File: config.mk
export PLATFORM = asap7
export DESIGN_NAME = bist_seq_ctrl
export DESIGN_NICKNAME = d
export VERILOG_FILES = /design/src/rtl/bist_pkg.sv /design/src/rtl/bist_req_arb.sv /design/src/rtl/bist_seq_ctrl.sv
export SDC_FILE = /design/constraint.sdc
export NUM_CORES = 1
export LEC_CHECK = 0
export ABC_CLOCK_PERIOD_IN_PS = 508
export BUFFER_PORTS_ARGS = -buffer_cell BUFx2_ASAP7_75t_R
export CAP_MARGIN = 20
export CORE_UTILIZATION = 30
export CORNER = WC
export CTS_BUF_LIST = BUFx8_ASAP7_75t_R BUFx16f_ASAP7_75t_R
export CTS_CLUSTER_SIZE = 10
export DETAILED_ROUTE_END_ITERATION = 7
export PLACE_DENSITY = 0.47
export SLEW_MARGIN = 20
export SYNTH_ARGS = -nofsm -noshare
export SYNTH_HDL_FRONTEND = slang
export SYNTH_SLANG_ARGS = --single-unit
File: constraint.sdc
# times in ps, capacitances in fF
create_clock -name clk -period 508 [get_ports clk]
set_input_delay 25.4 -clock clk [delete_from_list [all_inputs] [get_ports clk]]
set_output_delay 25.4 -clock clk [all_outputs]
set_load 1 [all_outputs]
File: src/rtl/bist_pkg.sv
// Shared types and constants for the BIST sequencer slice.
package bist_pkg;

  localparam int unsigned BIST_RUN_CYCLES = 18;
  localparam int unsigned BIST_LAST_DUR   = 17;
  localparam int unsigned BIST_NUM_PAT    = 2;

  typedef enum logic [2:0] {IDLE, SELECT, START, RUN, DONE} bist_seq_state_e;

  typedef enum logic {REQ_POR, REQ_JTAG} bist_req_e;

  // An empty JTAG mask means "run everything".
  function automatic logic [1:0] norm_mask(input logic [1:0] m);
    return (m == '0) ? '1 : m;
  endfunction

  function automatic logic lowest_pat(input logic [1:0] rem);
    return !rem[0] && rem[1];
  endfunction

endpackage

File: src/rtl/bist_req_arb.sv
// Request capture for the BIST sequencer: one-deep POR/JTAG pending flags,
// JTAG mask latch and POR-first grant.
module bist_req_arb
  import bist_pkg::*;
(
  input  logic       clk,
  input  logic       trst,
  input  logic       por_req_i,
  input  logic       jtag_req_i,
  input  logic [1:0] jtag_mask_i,
  input  logic       grant_en,
  output logic       grant_o,
  output bist_req_e  grant_req_o,
  output logic [1:0] grant_mask_o
);

  logic       por_pend;
  logic       jtag_pend;
  logic [1:0] jtag_mask;

  assign grant_o      = grant_en && (por_pend || jtag_pend);
  assign grant_req_o  = por_pend ? REQ_POR : REQ_JTAG;
  assign grant_mask_o = por_pend ? 2'b11 : norm_mask(jtag_mask);

  // A request in the same cycle its flag is consumed re-pends it.
  always_ff @(posedge clk) begin
    if (trst) begin
      por_pend  <= 1'b0;
      jtag_pend <= 1'b0;
      jtag_mask <= '0;
    end else begin
      por_pend  <= por_req_i  || (por_pend  && !(grant_o && grant_req_o == REQ_POR));
      jtag_pend <= jtag_req_i || (jtag_pend && !(grant_o && grant_req_o == REQ_JTAG));
      if (jtag_req_i) jtag_mask <= jtag_mask_i;
    end
  end

endmodule

File: src/rtl/bist_seq_ctrl.sv
// BIST sequencer: grants POR/JTAG run requests and steps the engine through its patterns.
// Define BIST_SEQ_RETRY_EN to rerun a failed pattern once before recording its result.
module bist_seq_ctrl
  import bist_pkg::*;
#(
  parameter int unsigned NUM_PAT    = BIST_NUM_PAT,
  parameter int unsigned RUN_CYCLES = BIST_RUN_CYCLES,
  parameter int unsigned LAST_DUR   = BIST_LAST_DUR
) (
  input  logic       clk,
  input  logic       trst,
  input  logic       por_req_i,
  input  logic       jtag_req_i,
  input  logic [1:0] jtag_mask_i,
  input  logic       abort_i,
  input  logic       bist_success_i,
  input  logic [4:0] bist_duration_i,
  output logic       bist_start_o,
  output logic       bist_pat_o,
  output logic       busy_o,
  output logic       done_o,
  output logic       owner_o,
  output logic [1:0] result_o,
  output logic       pass_o,
  output logic       dur_err_o
);

  bist_seq_state_e    state_q, state_d;
  logic               pat_q, pat_d;
  logic [4:0]         wait_q, wait_d;
  logic [NUM_PAT-1:0] mask_q, mask_d, ran_q, ran_d, res_q, res_d, rem;
  logic               pass_q, pass_d, derr_q, derr_d;
  bist_req_e          owner_q, owner_d;
  logic               start, done, dur_ok, retry;
  logic               grant;
  bist_req_e          grant_req;
  logic [1:0]         grant_mask;
`ifdef BIST_SEQ_RETRY_EN
  logic [NUM_PAT-1:0] retried_q, retried_d;
`endif

  bist_req_arb u_arb (
    .clk          (clk),
    .trst         (trst),
    .por_req_i    (por_req_i),
    .jtag_req_i   (jtag_req_i),
    .jtag_mask_i  (jtag_mask_i),
    .grant_en     (state_q == IDLE),
    .grant_o      (grant),
    .grant_req_o  (grant_req),
    .grant_mask_o (grant_mask)
  );

  always_comb begin
    state_d = state_q;
    pat_d   = pat_q;
    wait_d  = wait_q;
    mask_d  = mask_q;
    ran_d   = ran_q;
    res_d   = res_q;
    pass_d  = pass_q;
    derr_d  = derr_q;
    owner_d = owner_q;
`ifdef BIST_SEQ_RETRY_EN
    retried_d = retried_q;
    retry     = !bist_success_i && (bist_duration_i == 5'(LAST_DUR)) && !retried_q[pat_q];
`else
    retry     = 1'b0;
`endif
    start  = 1'b0;
    done   = 1'b0;
    rem    = '0;
    dur_ok = (bist_duration_i == 5'(LAST_DUR));

    if (abort_i && state_q != IDLE) begin
      state_d = IDLE;
      res_d   = '0;
      pass_d  = 1'b0;
    end else begin
      case (state_q)
        IDLE: if (grant) begin
          owner_d = grant_req;
          mask_d  = grant_mask;
          ran_d   = '0;
          res_d   = '0;
          pass_d  = 1'b0;
`ifdef BIST_SEQ_RETRY_EN
          retried_d = '0;
`endif
          state_d = SELECT;
        end
        SELECT: begin
          rem = mask_q & ~ran_q;
          if (|rem) begin
            pat_d   = lowest_pat(rem);
            state_d = START;
          end else begin
            pass_d  = (res_q & mask_q) == mask_q;
            state_d = DONE;
          end
        end
        START: begin
          start   = 1'b1;
          wait_d  = '0;
          state_d = RUN;
        end
        RUN: begin
          wait_d = wait_q + 5'd1;
          if (wait_q == 5'(RUN_CYCLES)) begin
            if (!dur_ok) derr_d = 1'b1;
            if (retry) begin
`ifdef BIST_SEQ_RETRY_EN
              retried_d[pat_q] = 1'b1;
`endif
              state_d = START;
            end else begin
              res_d[pat_q] = bist_success_i && dur_ok;
              ran_d[pat_q] = 1'b1;
              // Selection folded into the sample cycle so patterns start 20 cycles apart.
              rem = mask_q & ~ran_d;
              if (|rem) begin
                pat_d   = lowest_pat(rem);
                state_d = START;
              end else begin
                pass_d  = (res_d & mask_q) == mask_q;
                state_d = DONE;
              end
            end
          end
        end
        DONE: begin
          done    = 1'b1;
          state_d = IDLE;
        end
        default: state_d = IDLE;
      endcase
    end
  end

  always_ff @(posedge clk) begin
    if (trst) begin
      state_q <= IDLE;
      pat_q   <= 1'b0;
      wait_q  <= '0;
      mask_q  <= '0;
      ran_q   <= '0;
      res_q   <= '0;
      pass_q  <= 1'b0;
      derr_q  <= 1'b0;
      owner_q <= REQ_POR;
`ifdef BIST_SEQ_RETRY_EN
      retried_q <= '0;
`endif
    end else begin
      state_q <= state_d;
      pat_q   <= pat_d;
      wait_q  <= wait_d;
      mask_q  <= mask_d;
      ran_q   <= ran_d;
      res_q   <= res_d;
      pass_q  <= pass_d;
      derr_q  <= derr_d;
      owner_q <= owner_d;
`ifdef BIST_SEQ_RETRY_EN
      retried_q <= retried_d;
`endif
    end
  end

  assign bist_start_o = start;
  assign done_o       = done;
  assign bist_pat_o   = pat_q;
  assign busy_o       = (state_q != IDLE);
  assign owner_o      = (owner_q == REQ_JTAG);
  assign result_o     = res_q;
  assign pass_o       = pass_q;
  assign dur_err_o    = derr_q;

endmodule

==> results.toml, run 1 <==
[synth]
async_reset_ff_share_pct = 0
synth_cells = 159
avgSynthCellArea_um2 = 0.1205
ys_seq_area_share_pct = 33.49
synth.net_count = 172
ys_warn_count = 1
ys_types = 33
syn_area_um2 = 19.16
ys_ff_latch = 22
synthFlopType = "DFFHQNx1"

[setup_path]
slowest_delay_ps = 118
cp.buffers_inverters = 1
cp-start-kind = "flop"
worst-setup-path-type = "flop to flop"
path_cells = "INVx3 > OR5x1 > AO21x2 > OR3x1 > OAI22x1"
path_max_fanout = 9
worst_setup_path_end_kind = "flop"
worstPathArrival_ps = 461
crit_start = "wait_q[0]"
path_delay_family = "simple AND/OR/NAND/NOR gates"
slowest_stage = "DFFHQNx1"
timing.rr.start = "wait_q[0]"
rrSetupSlack_ps = 91
crit_cells = 5
ff2ff_path_depth = 5
endpoint = "pass_o"
required_ps = 552
worst_r2r_endpoint = "pass_o"

[cells_and_area]
finalNetCount = 189
antenna_cells = 0
regArea_um2 = 6.415
layout_commonest_cell = "INVx1"
final_cell_mix = "INVx1 (23), DFFHQNx1 (22), BUFx2 (22), AO21x1 (12), OR3x1 (11)"
areaGrowthSynthToFinish_pct = 15.53
drive_gt1_share_pct = 32.00
fill_cells = 316
multi_input_area_um2 = 10.47

[floorplan]
dieHeight_um = 9.991
io_pins = 22
core-area_um2 = 62.15
chipWidth_um = 9.991
start_util_pct = 30.82
num_rows = 29
design.die.area_um2 = 99.82

[clock_network]
clockRootBuffer = "BUFx8"
clk_path_buf_depth = 2
cts_sinks = 22
path_clk_slew_ps = 27
htreeDepth = 1
cts_tree = "done"
ctsResizeCount = 0
cts-buffers-inserted = 3
hold_buffers = 1
postCtsSetupBuffers = 0
clk_latency_ps = 65

[grt]
overflow = 0
grt_pass1_vias = 1354
grt_pass1_wl_um = 649
grt_max_degree = 14
gr-usage-all-layers_pct = 5.085

[sta]
slew_headroom_pct = 55.30
post-route-min-period_ps = 416.7
whs_ps = 7.766
drv_slew = 0
tightest_slew_ps = 143.0
fmax_mhz = 2400
fin_skew_ps = 3.007
setup_viol = 0
period_share_pct = 82.03
hold_violations = 0
rsz0062_at_grt = "no"
setup-tns-final_ps = 0

[min_path]
hp-class = "input pin to flop"

[power_and_ir_drop]
ir_worst_vdd_mv = 2.042
p_leak_uw = 0.2597
powerDensity_nw_per_um2 = 6045

[routing]
wl_um = 405
final_antenna_net_count = 0
first_pass_iters = 2
drt_iter0_drc = 33
drc = 0
dr_total_vias = 1488
wl_per_cell_um = 1.738
via_per_inst = 6.386

[placement]
numPortBuffers = 21
place_hpwl_um = 318.6
gp_congestion = 0.5165

[run]
cap_violations = 0

[status]
status = "finished, final reports clean"
==> worst reg2reg max path, stage delays in order (launching register included) <==
cell and delay (ps):
DFFHQNx1 118, INVx3 24, OR5x1 108, AO21x2 67, OR3x1 55, OAI22x1 22
==> worst min-delay path by stage <==
stage                              start                 end  depth (start not counted)
final                     jtag_mask_i[0]  u_arb.jtag_mask[0]                          2
after global routing      jtag_mask_i[1]  u_arb.jtag_mask[1]                          2
after CTS                 jtag_mask_i[0]  u_arb.jtag_mask[0]                          2
after detailed placement       por_req_i      u_arb.por_pend                          2
after global placement         por_req_i      u_arb.por_pend                          2
after floorplan                por_req_i      u_arb.por_pend                          1
==> per-stage QoR <==
step / setup WS, ps / total power (µW) / instances / cell area (µm²) / util [%]
floorplan: 125.6 / 96.53 / 159 / 19.16 / -
global placement: 102.3 / 103.6 / 228 / 21.46 / 34.53
detailed placement: 99.25 / 103.9 / 228 / 21.46 / 34.53
CTS: 94.37 / 133.8 / 233 / 22.13 / 35.61
global route: 80.03 / 137.4 / 233 / 22.13 / 35.61
finish: 91.30 / 133.8 / 233 / 22.13 / 35.61
==> logic make-up after synthesis <==
kind of cell    after synthesis  share of synthesized area (%)
buf+inv                      38                          11.87
flops                        22                          33.49
compound gates               42                          25.34
simple gates                 57                          29.30
==> cell usage after synthesis (5+ instances only) <==
cell / number / area share (%)
INVx1: 23 / 5.3
DFFHQNx1: 22 / 33
AO21x1: 12 / 5.5
OR3x1: 11 / 5.0
AND3x1: 8 / 3.7
NAND2x1: 8 / 3.7
AOI21x1: 7 / 4.3
AND4x1: 6 / 3.2
OA211x2: 6 / 3.7
OA21x2: 6 / 3.2
AND2x2: 5 / 2.3
BUFx2: 5 / 1.9
NOR2x1: 5 / 2.3
==> final cells by class <==
| type | instances | area share, % |
|---|---|---|
| Multi-Input combinational cell | 99 | 47.30 |
| Sequential cell | 22 | 28.99 |
| Tap cell | 58 | 7.642 |
| Timing Repair Buffer | 22 | 7.246 |
| Inverter | 28 | 6.126 |
| Clock buffer | 3 | 2.372 |
| Clock inverter | 1 | 0.3294 |
==> power breakdown <==
part	internal (µW)	switching, µW	total, µW	leakage, µW
Sequential	48.1	6.55	54.7	0.0583
Clock	16.4	14.6	31.1	0.0110
Combinational	22.7	25.2	48.0	0.190
Total	87.2	46.4	134	0.260
==> per-layer routing <==
| metal | up-vias | track usage [%] | wire [µm] |
|---|---|---|---|
| M7 | - | 0 | 0 |
| M6 | 0 | 0 | 0 |
| M5 | 0 | 1.243 | 10 |
| M4 | 13 | 1.643 | 37 |
| M3 | 92 | 10.43 | 194 |
| M2 | 793 | 11.16 | 162 |
| M1 | 590 | - | - |
==> registers in the layout (all words and copies together), names as in the netlist <==
signal	flops
u_arb.jtag_mask	2
bist_pat_o	1
u_arb.jtag_pend	1
u_arb.por_pend	1
ran_q	2
mask_q	2
state_q	3
result_o	2
owner_o	1
dur_err_o	1
pass_o	1
wait_q	5
Power figures use the tool's default switching activity.
==> run 2: changes to the inputs <==
Settings changed: ABC_AREA set to 1, ABC_CLOCK_PERIOD_IN_PS 508 to 358, PLACE_DENSITY 0.47 to 0.49.
Clock period 508 ps to 358 ps, I/O delays scaled along.
==> run 2 against run 1 <==
Register-to-register slack got worse by 78 ps. Synthesized cell count rose by 5.7%. Die area rose by 4.7%. Global-route usage fell by 0.23 points.
==> results.toml, run 2 <==
[status]
status = "finished, final reports clean"

[floorplan]
core-area_um2 = 66.05
io_pins = 22
chipWidth_um = 10.23
design.die.area_um2 = 104.6
start_util_pct = 30.73
num_rows = 30
dieHeight_um = 10.23

[cells_and_area]
fill_cells = 348
top_regs = "wait_q: 5 flops, state_q: 3 flops"
finalNetCount = 227
layout_commonest_cell = "BUFx2"
largest_reg_flops = 5
max_flop_register = "wait_q"
final_util_pct = 38.74
final_cell_mix = "BUFx2 (42), INVx1 (27), DFFHQNx1 (22), NAND2x1 (19), AOI21x1 (15)"
antenna_cells = 0
drive_gt1_share_pct = 38.97
areaGrowthSynthToFinish_pct = 26.08
final_cell_area_um2 = 25.59

[placement]
gp_congestion = 0.5515
place_hpwl_um = 329.3
postPlaceCellArea_um2 = 23.98
numPortBuffers = 21

[power_and_ir_drop]
ir_worst_vdd_mv = 2.084
p_leak_uw = 0.3096
powerDensity_nw_per_um2 = 7664

[routing]
wl_um = 390
drt_iter0_drc = 9
wl_per_cell_um = 1.429
dr_total_vias = 1515
drc = 0
final_antenna_net_count = 0
first_pass_iters = 2
via_per_inst = 5.549

[synth]
ys_warn_count = 1
ys_types = 30
synth.most_common_cell = "INVx1"
async_reset_ff_share_pct = 0
ys_ff_latch = 22
syn_area_um2 = 20.30
yosys.area.top_type = "DFFHQNx1"
synthFlopType = "DFFHQNx1"
avgSynthCellArea_um2 = 0.1208
ys_top_cells_by_area = "DFFHQNx1 (32%), AOI21x1 (8.6%), NAND2x1 (8.2%), INVx1 (6.0%), AO21x1 (5.6%)"
synth_cells = 168
synth.net_count = 181
synth_top_cell_area_share_pct = 31.61
synthTopCellsByCount = "INVx1 (28), DFFHQNx1 (22), NAND2x1 (19)"
ys_seq_area_share_pct = 31.61

[sta]
drv_slew = 0
tightest_slew_ps = 102.1
fin_skew_ps = 3.374
whs_ps = 8.241
hold_violations = 0
fmax_mhz = 2898
setup_viol = 0
period_share_pct = 96.39
slew_headroom_pct = 68.10
setup-tns-final_ps = 0
post-route-min-period_ps = 345.1
rsz0062_at_grt = "yes"

[setup_path]
slowest_stage = "DFFHQNx1"
cp.buffers_inverters = 3
required_ps = 423
path_cells = "BUFx3 > AND2x2 > INVx1 > OR3x1 > BUFx2 > AO21x1 > AND2x4"
timing.rr.start = "state_q[2]"
slowest_delay_ps = 91
path_delay_family = "simple AND/OR/NAND/NOR gates"
path_max_fanout = 3
worst-setup-path-type = "flop to flop"
crit_start = "state_q[2]"
worstPathArrival_ps = 410
worst_setup_path_end_kind = "flop"
cp-start-kind = "flop"

[clock_network]
clk_latency_ps = 65
path_clk_slew_ps = 25
cts_tree = "done"
cts_sinks = 22
clockRootBuffer = "BUFx8"
htreeDepth = 1
cts-buffers-inserted = 3
clk_path_buf_depth = 2

[min_path]
hp-start = "por_req_i"
hp-class = "input pin to flop"

[grt]
gr-usage-all-layers_pct = 4.857
overflow = 0
grt_pass1_wl_um = 648
grt_pass1_vias = 1546
grt_max_degree = 13

[run]
cap_violations = 0
## run 2: changes by cell type after synthesis, sizes merged, moves of 6 or more
| cell | previous run | this run |
|---|---|---|
| OR3 | 11 | 2 |
| AND4 | 7 | 1 |
| INV | 28 | 34 |
| NAND2 | 8 | 21 |
| NOR2 | 5 | 13 |
| AOI21 | 7 | 15 |
## run 2: repair_timing
item / 4_1_cts / 5_1_grt
setup buffers: 2 / 4
pin swaps: 0 / 2
hold buffers: 4 / 0
hold endpoints to repair: 8 / 0
setup endpoints to repair: 5 / 6
gates resized for setup: 0 / 2
## run 2: worst min-delay path, stage by stage
cell	delay [ps]
BUFx2	24
AO21x1	25
AND2x2	27
## run 2: final cells by class
type | instances | area (µm²) | share of cell area (%)
Timing Repair Buffer | 48 | 3.587 | 14.02
Multi-Input combinational cell | 105 | 11.42 | 44.62
Clock buffer | 4 | 0.6998 | 2.735
Inverter | 34 | 1.720 | 6.724
Tap cell | 60 | 1.750 | 6.838
Sequential cell | 22 | 6.415 | 25.07
## run 2: worst paths after layout
kind                     to  slack, ps  cells after the start
max                 owner_o         13                      7
min          u_arb.por_pend          8                      3
max reg2reg         owner_o         13                      7
min reg2reg       dur_err_o         79                      1
## run 2: kinds of logic after synthesis
kind of cell           synth area share [%]
AO/OA/AOI/OAI                         25.93
buffers and inverters                 12.64
flip-flops                            31.61
AND/OR/NAND/NOR                       29.81
## run 2: where the power goes
| part | total [µW] | internal [µW] | switching [µW] | leakage, µW |
|---|---|---|---|---|
| Combinational | 78.1 | 33.4 | 44.5 | 0.238 |
| Clock | 48.3 | 29.7 | 18.7 | 0.0132 |
| Sequential | 69.7 | 65.8 | 3.79 | 0.0583 |
| Total | 196 | 129 | 66.9 | 0.310 |
## run 2: layer usage
layer  part of all wire [%]  wire length, µm  vias up  global-route usage, %
M1                        -                -      626                      -
M2                       40              156      808                  10.47
M3                       50              195       64                  10.29
M4                      6.2               24       17                  1.362
M5                      3.3               13        0                  1.293
M6                        0                0        0                      0
M7                        0                0        -                      0
## run 2: metrics by stage
| step | setup slack, ps | total power (µW) | cells |
|---|---|---|---|
| after floorplan | 7.678 | 132.1 | 168 |
| after CTS | 1.465 | 193.6 | 269 |
| after global routing | -2.416 | 202.6 | 273 |
| after detailed placement | -8.774 | 145.0 | 259 |
| after global placement | -0.7191 | 144.4 | 259 |
| final | 12.94 | 196.1 | 273 |
==> run 3: changes to the inputs <==
Settings changed: PLACE_DENSITY 0.49 to 0.51.
==> run 3 against run 2 <==
Register-to-register slack got worse by 5 ps. Sequential share of layout area is 0.45 points higher. First-iteration DRC count grew to 3.8 times the previous value. Critical endpoint is now result_o[0]. Largest cell class unchanged.
==> results.toml, run 3 (synthesis gave the netlist of run 2 again) <==
[power_and_ir_drop]
ir_worst_vdd_mv = 2.228
power_uw = 193.9
powerDensity_nw_per_um2 = 7712
p_leak_uw = 0.3042

[setup_path]
worst-setup-path-type = "flop to flop"
slowest_delay_ps = 81
path_cells = "BUFx6f > AND3x2 > NAND2x2 > NAND2x2 > AOI21x1 > INVx3 > NAND2x1 > AOI21x1"
worstPathArrival_ps = 394
cp.buffers_inverters = 2
crit_cells = 8
rrSetupSlack_ps = 8
slowest_stage = "DFFHQNx1"
cp-start-kind = "flop"
worst_r2r_endpoint = "result_o[0]"
timing.rr.start = "state_q[2]"
required_ps = 401
ff2ff_path_depth = 8
crit_start = "state_q[2]"
path_max_fanout = 7
endpoint = "result_o[0]"
worst_setup_path_end_kind = "flop"
path_delay_family = "simple AND/OR/NAND/NOR gates"

[cells_and_area]
finalNetCount = 221
antenna_cells = 0
max_flop_register = "wait_q"
top_regs = "wait_q: 5 flops, state_q: 3 flops"
layout_commonest_cell = "BUFx2"
drive_gt1_share_pct = 37.20
areaGrowthSynthToFinish_pct = 23.85
largest_reg_flops = 5
final_cell_mix = "BUFx2 (38), INVx1 (27), DFFHQNx1 (22), NAND2x1 (19), AOI21x1 (15)"

[sta]
post-route-min-period_ps = 350.5
hold_violations = 0
drv_slew = 0
whs_ps = 6.155
fin_skew_ps = 2.869
tightest_slew_ps = 109.3
fmax_mhz = 2853
rsz0062_at_grt = "yes"
slew_headroom_pct = 65.84
period_share_pct = 97.89
setup_viol = 0

[floorplan]
core-area_um2 = 66.05
io_pins = 22
design.die.area_um2 = 104.6
chipWidth_um = 10.23
start_util_pct = 30.73
dieHeight_um = 10.23
num_rows = 30

[grt]
grt_pass1_vias = 1366
grt_max_degree = 13
gr-usage-all-layers_pct = 4.697
grt_pass1_wl_um = 609
overflow = 0

[run]
cap_violations = 0

[clock_network]
clockRootBuffer = "BUFx8"
clk_latency_ps = 65
htreeDepth = 1
cts-buffers-inserted = 3
cts_sinks = 22
path_clk_slew_ps = 25
cts_tree = "done"
clk_path_buf_depth = 2

[placement]
gp_congestion = 0.5090
numPortBuffers = 21
place_hpwl_um = 300.3

[routing]
dr_total_vias = 1413
drc = 0
via_per_inst = 5.292
wl_per_cell_um = 1.393
drt_iter0_drc = 34
wl_um = 372
first_pass_iters = 3
final_antenna_net_count = 0

[status]
status = "finished, final reports clean"

[min_path]
hp-class = "input pin to flop"
[run 3: cell type report]
cell class	instances	area, µm²
clock buffer	4	0.6998
inverter	34	1.720
sequential	22	6.415
multi-input combinational	105	11.31
tap	60	1.750
fill	333	40.91
timing repair buffer	42	3.237
[run 3: worst min-delay path by stage]
stage | start | to | slack (ps) | cells after the start
finish | por_req_i | u_arb.por_pend | 6 | 3
global route | por_req_i | u_arb.por_pend | 4 | 3
CTS | por_req_i | u_arb.por_pend | 6 | 3
detailed placement | trst | u_arb.jtag_pend | 60 | 2
global placement | trst | u_arb.jtag_pend | 59 | 2
floorplan | jtag_req_i | u_arb.jtag_pend | 33 | 2
[run 3: layer usage]
layer | global-route usage (%) | vias up | part of all wire (%) | wire length (µm)
M1 | - | 613 | - | -
M2 | 10.75 | 742 | 44 | 163
M3 | 8.965 | 46 | 46 | 171
M4 | 1.883 | 12 | 7.5 | 28
M5 | 1.293 | 0 | 2.2 | 8
M6 | 0 | 0 | 0 | 0
M7 | 0 | - | 0 | 0
[run 3: repair_timing]
action / in CTS / in global routing
pin swaps: 0 / 4
gates resized for setup: 1 / 2
setup endpoints to repair: 2 / 6
setup buffers: 0 / 3
hold endpoints to repair: 8 / 0
hold buffers: 4 / 0
[run 3: power by group]
| group | total, µW | switching [µW] | internal [µW] |
|---|---|---|---|
| clock | 49.0 | 19.3 | 29.7 |
| sequential | 69.7 | 3.83 | 65.8 |
| combinational | 75.2 | 43.7 | 31.2 |
| total | 194 | 66.8 | 127 |
[run 3: tightest hold or removal path: stages]
cell    delay [ps]
BUFx2           23
AO21x1          25
AND2x2          27
[run 3: stage by stage]
stage | cells | setup TNS [ps] | util (%) | worst slack, ps | cell area [µm²]
finish | 267 | 0 | 38.06 | 7.539 | 25.14
global route | 267 | -7.221 | 38.06 | -4.608 | 25.14
CTS | 264 | 0 | 37.68 | 4.322 | 24.89
detailed placement | 256 | 0 | 36.16 | 1.029 | 23.88
global placement | 256 | 0 | 36.16 | 5.194 | 23.88
floorplan | 168 | 0 | - | 7.678 | 20.30
